## config.mk

```make
export PLATFORM = asap7
export DESIGN_NAME = bram_copy_engine
export DESIGN_NICKNAME = d
export VERILOG_FILES = /design/src/rtl/bram_copy_engine.sv
export SDC_FILE = /design/constraint.sdc
export NUM_CORES = 1
export LEC_CHECK = 0
export BUFFER_PORTS_ARGS = -buffer_cell BUFx2_ASAP7_75t_R
export CORE_AREA = 0.5 0.5 11.2 12.4
export CORNER = BC
export DETAILED_ROUTE_END_ITERATION = 10
export DIE_AREA = 0 0 11.7 12.9
export GPL_TIMING_DRIVEN = 1
export PLACE_DENSITY = 0.59
export SLEW_MARGIN = 20
export SYNTH_ARGS = -nofsm -noshare
export SYNTH_HDL_FRONTEND = slang
export SYNTH_SLANG_ARGS = --single-unit
```

## constraint.sdc

```tcl
# times in ps, capacitances in fF
create_clock -name I_CLK -period 205 [get_ports I_CLK]
set_clock_uncertainty 20 [all_clocks]
set_input_delay 0 -clock I_CLK [delete_from_list [all_inputs] [get_ports I_CLK]]
set_output_delay 0 -clock I_CLK [all_outputs]
set_load 2 [all_outputs]
```

## src/rtl/bram_copy_engine.sv

```systemverilog
// Block copy initiator for a dual-port synchronous-read BRAM: reads through port B,
// writes through port A one clock later, sustaining one word per clock.
module bram_copy_engine #(
   parameter int P_DATA_WIDTH    = 16,
   parameter int P_ADDRESS_WIDTH = 10
) (
   input  logic                       I_CLK,
   input  logic                       I_NRESET,
   input  logic                       I_START,
   input  logic                       I_ABORT,
   input  logic [P_ADDRESS_WIDTH-1:0] I_SRC_ADDRESS,
   input  logic [P_ADDRESS_WIDTH-1:0] I_DST_ADDRESS,
   input  logic [P_ADDRESS_WIDTH:0]   I_LENGTH,
   output logic                       O_BUSY,
   output logic                       O_DONE,
   output logic [P_ADDRESS_WIDTH:0]   O_COUNT,
   output logic [P_ADDRESS_WIDTH-1:0] O_MEM_ADDRESS_A,
   output logic [P_DATA_WIDTH-1:0]    O_MEM_DATA_A,
   output logic                       O_MEM_WRITE_ENABLE_A,
   output logic [P_ADDRESS_WIDTH-1:0] O_MEM_ADDRESS_B,
   output logic                       O_MEM_WRITE_ENABLE_B,
   input  logic [P_DATA_WIDTH-1:0]    I_MEM_DATA_B
);

   typedef enum logic [1:0] {
      S_IDLE,
      S_READ,
      S_DRAIN,
      S_DONE
   } state_t;

   localparam logic [P_ADDRESS_WIDTH:0] LEFT_LAST = {{P_ADDRESS_WIDTH{1'b0}}, 1'b1};

   state_t                     state;
   logic [P_ADDRESS_WIDTH-1:0] rd_addr;
   logic [P_ADDRESS_WIDTH-1:0] wr_addr;
   logic [P_ADDRESS_WIDTH:0]   rd_left;
   logic [P_ADDRESS_WIDTH:0]   count;
   logic                       rd_valid;
   logic                       busy;
   logic                       done;

   // NOTE: all state updates use non-blocking assignments so every register in this
   // block samples the pre-edge values of its neighbours, independent of statement order.
   always_ff @(posedge I_CLK or negedge I_NRESET) begin
      if (!I_NRESET) begin
         state    <= S_IDLE;
         rd_addr  <= '0;
         wr_addr  <= '0;
         rd_left  <= '0;
         count    <= '0;
         rd_valid <= 1'b0;
         busy     <= 1'b0;
         done     <= 1'b0;
      end else begin
         done <= 1'b0;

         // Write stage runs in any state; the pointer stays on the final write address.
         if (rd_valid) begin
            count <= count + 1'b1;
            if (state == S_READ && !I_ABORT) begin
               wr_addr <= wr_addr + 1'b1;
            end
         end

         case (state)
            S_IDLE: begin
               if (I_START) begin
                  count <= '0;
                  if (I_LENGTH != '0) begin
                     rd_addr <= I_SRC_ADDRESS;
                     wr_addr <= I_DST_ADDRESS;
                     rd_left <= I_LENGTH;
                     busy    <= 1'b1;
                     state   <= S_READ;
                  end else begin
                     done  <= 1'b1;
                     state <= S_DONE;
                  end
               end
            end

            S_READ: begin
               if (I_ABORT) begin
                  rd_valid <= 1'b0;
                  busy     <= 1'b0;
                  done     <= 1'b1;
                  state    <= S_DONE;
               end else begin
                  rd_valid <= 1'b1;
                  rd_left  <= rd_left - 1'b1;
                  if (rd_left == LEFT_LAST) begin
                     state <= S_DRAIN;
                  end else begin
                     rd_addr <= rd_addr + 1'b1;
                  end
               end
            end

            S_DRAIN: begin
               rd_valid <= 1'b0;
               busy     <= 1'b0;
               done     <= 1'b1;
               state    <= S_DONE;
            end

            S_DONE: begin
               state <= S_IDLE;
            end

            default: begin
               state <= S_IDLE;
            end
         endcase
      end
   end

   // Read data flows straight to port A so a word is written the cycle it arrives.
   assign O_MEM_DATA_A         = I_MEM_DATA_B;
   assign O_MEM_WRITE_ENABLE_A = rd_valid;
   assign O_MEM_ADDRESS_A      = wr_addr;
   assign O_MEM_ADDRESS_B      = rd_addr;
   assign O_MEM_WRITE_ENABLE_B = 1'b0;
   assign O_BUSY               = busy;
   assign O_DONE               = done;
   assign O_COUNT              = count;

endmodule

```

==> results of run 1 <==
[Yosys cell counts (3+ instances only)]
cell type / count / area share, %
OAI22x1: 6 / 2.0
INVx1: 46 / 4.7
OR5x1: 4 / 1.1
BUFx2: 24 / 4.1
OR4x1: 7 / 1.7
OR3x1: 5 / 1.0
AOI21x1: 12 / 3.3
NOR2x1: 5 / 1.0
OA22x2: 3 / 1.0
AND2x2: 18 / 3.7
XNOR2x1: 4 / 1.6
AO21x1: 32 / 6.5
XNOR2x2: 4 / 1.5
AND3x1: 22 / 4.5
OA211x2: 3 / 0.82
OR2x2: 9 / 1.8
AO22x1: 8 / 2.5
NAND2x1: 12 / 2.5
DFFASRHQNx1: 47 / 42
AO32x1: 5 / 1.4
OA21x2: 12 / 2.9
OAI21x1: 7 / 1.9
BUFx4f: 3 / 0.82
[worst max-delay path, delay by kind of cell (launching register included)]
kind / cells / cell delay (ps)
and+or+nand+nor: 2 / 74
DFF: 1 / 52
buffers and inverters: 2 / 29
AOI/OAI and AO/OA: 1 / 14
xor gates and xnor gates: 1 / 10
[power groups by stage]
stage               Combinational [µW]  Clock (µW)  Sequential [µW]
floorplan                          971           0              688
global placement                  1380           0              658
detailed placement                1390           0              660
CTS                               1500         222              651
global route                      1640         231              659
finish                            1580         218              650
[cell type report]
cell class	count	area [µm²]	area share (%)
sequential	47	17.82	25.32
timing repair buffer	306	23.63	33.58
inverter	46	2.041	2.900
clock buffer	8	0.8894	1.264
tap	86	2.508	3.563
tie	48	2.100	2.983
multi-input combinational	195	21.39	30.39
[metal layers]
| metal | GRT usage (%) | wire (µm) | up-vias |
|---|---|---|---|
| M1 | - | - | 1688 |
| M2 | 18.86 | 408 | 2254 |
| M3 | 16.86 | 554 | 231 |
| M4 | 1.813 | 83 | 55 |
| M5 | 1.925 | 34 | 0 |
| M6 | 0 | 0 | 0 |
| M7 | 0 | 0 | - |
[registers in the layout (all words and copies together) (netlist names)]
signal                count
O_DONE                    1
O_BUSY                    1
rd_left                  11
O_MEM_WRITE_ENABLE_A      1
O_MEM_ADDRESS_A          10
O_COUNT                  11
state                     2
O_MEM_ADDRESS_B          10
[per-stage QoR]
stage	instance area (µm²)	utilization, %	instances	setup slack [ps]
after floorplan	45.49	-	364	-15.54
after global placement	55.00	44.53	539	-4.026
after detailed placement	55.00	44.53	539	-6.038
after CTS	64.68	52.37	663	-7.141
after global routing	70.38	56.98	736	-11.52
final	70.38	56.98	736	-6.677
[final timing paths]
| kind | cells after the start | slack [ps] | startpoint | to |
|---|---|---|---|---|
| max reg2reg | 6 | -7 | state[1]$_DFFE_PN0P_ | O_MEM_ADDRESS_A[7]$_DFF_PN0_ |
| min | 7 | 3 | I_ABORT | state[0]$_DFFE_PN0P_ |
| max | 6 | -7 | state[1]$_DFFE_PN0P_ | O_MEM_ADDRESS_A[7]$_DFF_PN0_ |
| min in group asynchronous | 5 | 9 | I_NRESET | O_MEM_ADDRESS_B[4]$_DFFE_PN0P_ |
| min reg2reg | 1 | 20 | rd_left[5]$_DFFE_PN0P_ | rd_left[5]$_DFFE_PN0P_ |
| max in group asynchronous | 5 | 125 | I_NRESET | O_MEM_ADDRESS_A[8]$_DFF_PN0_ |
[repair_timing]
item / CTS / global route
pin swaps: 10 / 10
hold buffers: 111 / 66
endpoints found under the setup margin: 15 / 23
setup buffers: 4 / 6
hold endpoints to repair: 110 / 43
resized for setup: 1 / 6
gates cloned: 1 / 1
[cells by family (layout without fill, tap and decap cells)]
group	count (synthesis)	in the layout	synth area share, %
AO/OA/AOI/OAI	94	95	24.60
XOR/XNOR	8	8	3.135
buffers and inverters	76	360	10.36
flip-flops	47	47	41.64
other	2	48	0.2044
AND/OR/NAND/NOR	91	92	20.07
==> impl_metrics.ini, run 1 <==
[cts]
htree_levels = 2
clkSinkCount = 47
clk_pin_slew_ps = 21
clk_latency_ps = 44
cts_root_buf = BUFx4
cts_buffers = 5
cts_tree = done
clk_path_buf_depth = 2

[floorplan]
die_x_um = 11.70
chipHeight_um = 12.90
row_count = 43
core_um2 = 123.5
start_util_pct = 34.65
ios = 102
dieArea_um2 = 150.9

[sta]
maxSlewHeadroom_pct = 51.44
tns_ps = -58.45
timing.final.ws_setup_ps = -6.677
rsz0062_at_grt = true
timing.fmax_mhz = 4724
final_hold_viol_count = 0
worst_slew_pin_slew_ps = 155.4
period_needed_ps = 211.7
slew_violations = 0
setup_viol = 17
final.period_utilization_pct = 103.3
hold_slack_ps = 3.488

[route]
ant_nets = 0
drt_iter0_drc = 74
routed-via-count = 4228
totalWireLength_um = 1079
drt-wirelength-per-cell_um = 1.466
drt-pass1-iter-count = 3
avgViaCountPerCell = 5.745
drc = 0

[outcome]
violations = setup timing
status = finished with violations

[finish]
final_cell_mix = BUFx2 (247), BUFx3 (53), DFFASRHQNx1 (47), TIEHIx1 (47), INVx1 (45)
n_antenna_cell = 0
area_growth_pct = 64.46
drive_gt1_share_pct = 58.77
nFillCells = 677
layout_commonest_cell = BUFx2
nNetsFinal = 700

[yosys]
synthArstFlopShare_pct = 100.0
synth_area_um2 = 42.79
yosysWarningCount = 1
yosysUniqueCellTypes = 39
synth.avg_cell_area_um2 = 0.1346
synthCells = 318
synth-main-ff-cell = DFFASRHQNx1
ys_seq_area_share_pct = 41.64
ys_ff_latch = 47

[power_and_ir_drop]
p_int_uw = 1493
p_per_area_mw_per_mm2 = 34800
leakagePower_uw = 0.03779
pwr-share-comb_pct = 64.6
clockPowerShare_pct = 8.9
p_sw_share_pct = 39.04
max-vdd-ir-drop_mv = 12.50
p_total_uw = 2449
switchingPower_uw = 956.3
power_frac_seq_pct = 26.5

[min_path]
hold_class = input port to flip-flop

[setup_path]
end_kind = flip-flop
required_ps = 216
cp_data_arrival_time_ps = 223
setup.worst_path.start_class = flip-flop
cp_cell_sequence = INVx1 -> BUFx3 -> OR5x2 -> OR3x4 -> XNOR2x1 -> AO21x1
path_max_fanout = 4
critPathSlowestCell = DFFASRHQNx1
max_stage_delay_ps = 52
worstSetupPathType = flip-flop to flip-flop

[global_route]
grt_max_degree = 48
grt_pass1_wl_um = 1623
grt_pass1_vias = 3682
grt.total_usage_pct = 8.117
grt.overflow.total = 0

[placed_design]
portBuffers = 68
place.gp.congestion = 0.5363
dp.final_hpwl_um = 700.1

[run]
maxCapViolCount = 0
(Power assumes the default switching activity.)
==> run 2: changes to the inputs <==
--- a/config.mk
+++ b/config.mk
@@ -11,6 +11,7 @@
 export DETAILED_ROUTE_END_ITERATION = 10
 export DIE_AREA = 0 0 11.7 12.9
 export GPL_TIMING_DRIVEN = 1
+export MAX_ROUTING_LAYER = M5
 export PLACE_DENSITY = 0.59
 export SLEW_MARGIN = 20
 export SYNTH_ARGS = -nofsm -noshare
==> impl_metrics.ini, run 2 (synthesis gave the netlist of run 1 again) <==
[outcome]
status = finished with violations
violations = setup timing

[floorplan]
row_count = 43
dieArea_um2 = 150.9
chipHeight_um = 12.90
core_um2 = 123.5
ios = 102
start_util_pct = 34.65
die_x_um = 11.70

[power_and_ir_drop]
leakagePower_uw = 0.03750
max-vdd-ir-drop_mv = 11.31
p_per_area_mw_per_mm2 = 34960

[global_route]
grt.overflow.total = 0
grt_pass1_wl_um = 1599
grt_max_degree = 48
grt_util_m3_pct = 16.11
grt.total_usage_pct = 10.31
use_m2_pct = 18.76
grt_pass1_vias = 3730
top_usage_layer = M2
use_m4_pct = 1.786

[finish]
nNetsFinal = 696
seqCellArea_um2 = 17.82
drive_gt1_share_pct = 57.98
n_antenna_cell = 0
final_core_util_pct = 56.63
finalInstanceArea_um2 = 69.94
layout_commonest_cell = BUFx2
multi_input_area_um2 = 21.30
nFillCells = 688
area_growth_pct = 63.44
final_cell_mix = BUFx2 (242), BUFx3 (53), DFFASRHQNx1 (47), TIEHIx1 (47), INVx1 (45)

[setup_path]
cp_data_arrival_time_ps = 222
end_kind = flip-flop
worstSetupPathType = flip-flop to flip-flop
path_max_fanout = 4
required_ps = 215
setup.worst_path.start_class = flip-flop

[placed_design]
place.gp.congestion = 0.5393
dp_slack_ps = -5.337
portBuffers = 68
post_dp_cell_area_um2 = 55.02
dp.final_hpwl_um = 687.5

[cts]
clkSinkCount = 47
cts_tree = done
cts_root_buf = BUFx4
htree_levels = 2
clk_pin_slew_ps = 20
clk_path_buf_depth = 2
clk_latency_ps = 43
cts_buffers = 5

[sta]
rsz0062_at_grt = true
timing.fmax_mhz = 4718
final_hold_viol_count = 0
worst_slew_pin_slew_ps = 158.2
final.period_utilization_pct = 103.4
tns_ps = -45.22
setup_viol = 15
period_needed_ps = 212.0
timing.final.ws_setup_ps = -6.955
slew_violations = 0
maxSlewHeadroom_pct = 50.57

[route]
wl_m4_um = 80
wl_m3_um = 523
totalWireLength_um = 1050
ant_nets = 0
routed-via-count = 4167
drt-m2-wl_um = 406
drt-pass1-iter-count = 4
drt-wirelength-per-cell_um = 1.436
drt_iter0_drc = 40
drc = 0
avgViaCountPerCell = 5.700

[run]
maxCapViolCount = 0

[min_path]
hold_class = input port to flip-flop
## run 2: area by class of cell
type                       count  area share [%]
timing repair buffer         302           33.27
multi-input combinational    195           30.46
sequential                    47           25.47
tap                           86           3.586
tie                           48           3.002
inverter                      46           2.898
clock buffer                   7           1.313
## run 2: per-stage QoR
stage	cells	hold slack, ps	total power [µW]
floorplan	364	-36.90	1660
global placement	540	-19.95	2037
detailed placement	540	-19.95	2047
CTS	665	-27.94	2384
global route	731	0.3442	2534
finish	731	0.2169	2445
## run 2: critical path: stages, from the launching register on
cell and delay [ps]:
DFFASRHQNx1 51, OR5x1 36, OR4x1 33, OR2x2 24, XNOR2x2 21, AND2x2 14
## run 2: final timing paths
check	start	to	slack, ps	cells past startpoint
max in group asynchronous	I_NRESET	O_COUNT[3]$_DFF_PN0_	122	5
min in group asynchronous	I_NRESET	O_MEM_ADDRESS_B[4]$_DFFE_PN0P_	7	5
worst min register to register	O_BUSY$_DFFE_PN0P_	O_BUSY$_DFFE_PN0P_	20	1
worst max register to register	O_MEM_WRITE_ENABLE_A$_DFFE_PN0P_	O_COUNT[8]$_DFF_PN0_	-7	5
worst min-delay path	I_LENGTH[7]	rd_left[7]$_DFFE_PN0P_	0.2	7
worst max-delay path	O_MEM_WRITE_ENABLE_A$_DFFE_PN0P_	O_COUNT[8]$_DFF_PN0_	-7	5
## run 2: report_power, final
part	switching, µW	internal (µW)
clock	111	114
sequential	112	538
combinational	719	851
## run 2: repair_timing
action / CTS / global route
cloned: 1 / 1
hold buffers: 113 / 61
pin swaps: 10 / 9
setup buffers: 4 / 4
endpoints found under the hold margin: 110 / 41
gates resized for setup: 1 / 3
setup endpoints to repair: 15 / 25
## run 2: per-layer routing
layer	vias to the layer above	part of all wire (%)
M6	0	0
M2	2222	39
M4	52	7.6
M7	-	0
M5	0	3.8
M1	1678	-
M3	215	50
==> run 3: changes to the inputs <==
--- a/config.mk
+++ b/config.mk
@@ -5,14 +5,14 @@
 export SDC_FILE = /design/constraint.sdc
 export NUM_CORES = 1
 export LEC_CHECK = 0
-export BUFFER_PORTS_ARGS = -buffer_cell BUFx2_ASAP7_75t_R
 export CORE_AREA = 0.5 0.5 11.2 12.4
 export CORNER = BC
 export DETAILED_ROUTE_END_ITERATION = 10
 export DIE_AREA = 0 0 11.7 12.9
+export DONT_BUFFER_PORTS = 1
 export GPL_TIMING_DRIVEN = 1
 export MAX_ROUTING_LAYER = M5
-export PLACE_DENSITY = 0.59
+export PLACE_DENSITY = 0.52
 export SLEW_MARGIN = 20
 export SYNTH_ARGS = -nofsm -noshare
 export SYNTH_HDL_FRONTEND = slang
==> impl_metrics.ini, run 3 (synthesis gave the netlist of run 1 again) <==
[sta]
period_needed_ps = 217.0
maxSlewHeadroom_pct = 51.02
worst_slew_pin_slew_ps = 156.7
final_hold_viol_count = 2
final.period_utilization_pct = 105.9
timing.fmax_mhz = 4607
setup_viol = 15
rsz0062_at_grt = true
timing.final.ws_setup_ps = -12.05
hold_slack_ps = -1.297
slew_violations = 0

[route]
totalWireLength_um = 1108
ant_nets = 0
routed-via-count = 4120
drc = 0
drt-m2-wl_um = 410
wl_m3_um = 562
drt-pass1-iter-count = 3
drt_iter0_drc = 75
drt-wirelength-per-cell_um = 1.550
wl_m4_um = 73
avgViaCountPerCell = 5.762

[cts]
cts_buffers = 5
htree_levels = 2
clk_latency_ps = 44
clkSinkCount = 47
clk_path_buf_depth = 2
cts_root_buf = BUFx4
cts_tree = done
clk_pin_slew_ps = 20

[setup_path]
end_kind = flip-flop
timing.rr.start = O_MEM_WRITE_ENABLE_A$_DFFE_PN0P_
path_max_fanout = 4
cp_cell_sequence = OR4x1 -> OR5x2 -> OR5x1 -> XNOR2x1 -> AO21x2
crit_path_start = O_MEM_WRITE_ENABLE_A$_DFFE_PN0P_
r2r_setup_slack_ps = -12
critPathSlowestCell = DFFASRHQNx1
worstSetupPathType = flip-flop to flip-flop
max_stage_delay_ps = 52
worstRegToRegCells = 5
regToRegEndpoint = O_MEM_ADDRESS_A[9]$_DFF_PN0_
cp_data_arrival_time_ps = 230
required_ps = 218
setup.worst_path.start_class = flip-flop

[global_route]
grt.total_usage_pct = 10.62
grt_pass1_wl_um = 1605
grt_util_m3_pct = 16.17
use_m4_pct = 2.133
grt_pass1_vias = 3683
grt.overflow.total = 0
use_m2_pct = 18.45
grt_max_degree = 48
top_usage_layer = M2

[placed_design]
portBuffers = 0
place.gp.congestion = 0.5337
dp.final_hpwl_um = 684.1
post_dp_cell_area_um2 = 50.39

[finish]
final_core_util_pct = 56.19
nFillCells = 651
finalInstanceArea_um2 = 69.40
layout_commonest_cell = BUFx2
drive_gt1_share_pct = 57.55
final_cell_mix = BUFx2 (217), BUFx3 (57), DFFASRHQNx1 (47), TIEHIx1 (47), INVx1 (45)
area_growth_pct = 62.18
n_antenna_cell = 0
nNetsFinal = 680

[power_and_ir_drop]
clockPowerShare_pct = 7.6
max-vdd-ir-drop_mv = 12.18
p_int_uw = 1449
switchingPower_uw = 953.9
p_total_uw = 2403
p_sw_share_pct = 39.69
power_frac_seq_pct = 26.9
pwr-share-comb_pct = 65.5
leakagePower_uw = 0.03777
p_per_area_mw_per_mm2 = 34630

[floorplan]
die_x_um = 11.70
core_um2 = 123.5
ios = 102
start_util_pct = 34.65
dieArea_um2 = 150.9
chipHeight_um = 12.90
row_count = 43

[outcome]
status = finished with violations
violations = hold timing, setup timing

[run]
maxCapViolCount = 0

[min_path]
hold_class = input port to async pin
[run 3: cell count changes in the layout (fill, tap and decap cells not counted), sizes merged]
| cell | before | now |
|---|---|---|
| BUF | 309 | 293 |
| OR2 | 10 | 9 |
| INV | 46 | 47 |
| AND2 | 18 | 19 |
| OA22 | 4 | 3 |
[run 3: final cells by class]
type                       instances  area, µm²  area share, %
clock buffer                       6     0.5832         0.8403
clock inverter                     1    0.07290         0.1050
inverter                          46      2.070          2.983
multi-input combinational        194      21.36          30.78
sequential                        47      17.82          25.67
tap                               86      2.508          3.613
tie                               48      2.100          3.025
timing repair buffer             287      22.89          32.98
[run 3: worst max-delay path by stage]
stage	slack, ps	end	cells after the start
6_report	-12	O_MEM_ADDRESS_A[9]$_DFF_PN0_	5
5_1_grt	-15	O_MEM_ADDRESS_A[9]$_DFF_PN0_	5
4_1_cts	-10	O_MEM_ADDRESS_A[9]$_DFF_PN0_	6
3_5_place_dp	-19	O_COUNT[10]$_DFF_PN0_	5
3_3_place_gp	-16	O_COUNT[10]$_DFF_PN0_	5
2_1_floorplan	-16	O_COUNT[10]$_DFF_PN0_	6
[run 3: worst max-delay path, delay by kind of cell (launching register included)]
family	cells	cell delay [ps]
AO/OA/AOI/OAI	1	17
AND/OR/NAND/NOR	3	107
flip-flops	1	52
XOR/XNOR	1	10
[run 3: timing repair]
item | 4_1_cts | 5_1_grt
endpoints found under the setup margin | 31 | 32
gates resized for setup | 8 | 14
pin swaps | 11 | 15
hold buffers | 103 | 113
setup buffers | 6 | 8
hold endpoints to repair | 110 | 47
gates cloned | 0 | 3
[run 3: power by group through the flow]
stage	registers, µW	logic (µW)	clock network [µW]
after global placement	659	1290	0
after floorplan	688	971	0
after detailed placement	661	1290	0
after global routing	657	1640	196
after CTS	647	1430	187
final	646	1570	182
[run 3: metal layers]
metal	vias to the layer above	part of all wire (%)
M1	1644	-
M2	2203	37
M3	207	51
M4	66	6.6
M5	0	5.5
M6	0	0
M7	-	0
[run 3: through the flow]
stage | setup TNS, ps | setup WS, ps | std cells | hold slack (ps)
floorplan | -115.3 | -15.54 | 364 | -36.90
global placement | -178.7 | -16.49 | 475 | -36.19
detailed placement | -206.6 | -19.37 | 475 | -36.09
CTS | -80.22 | -10.37 | 591 | -42.54
global route | -179.1 | -15.18 | 715 | 2.987
finish | -81.66 | -12.05 | 715 | -1.297
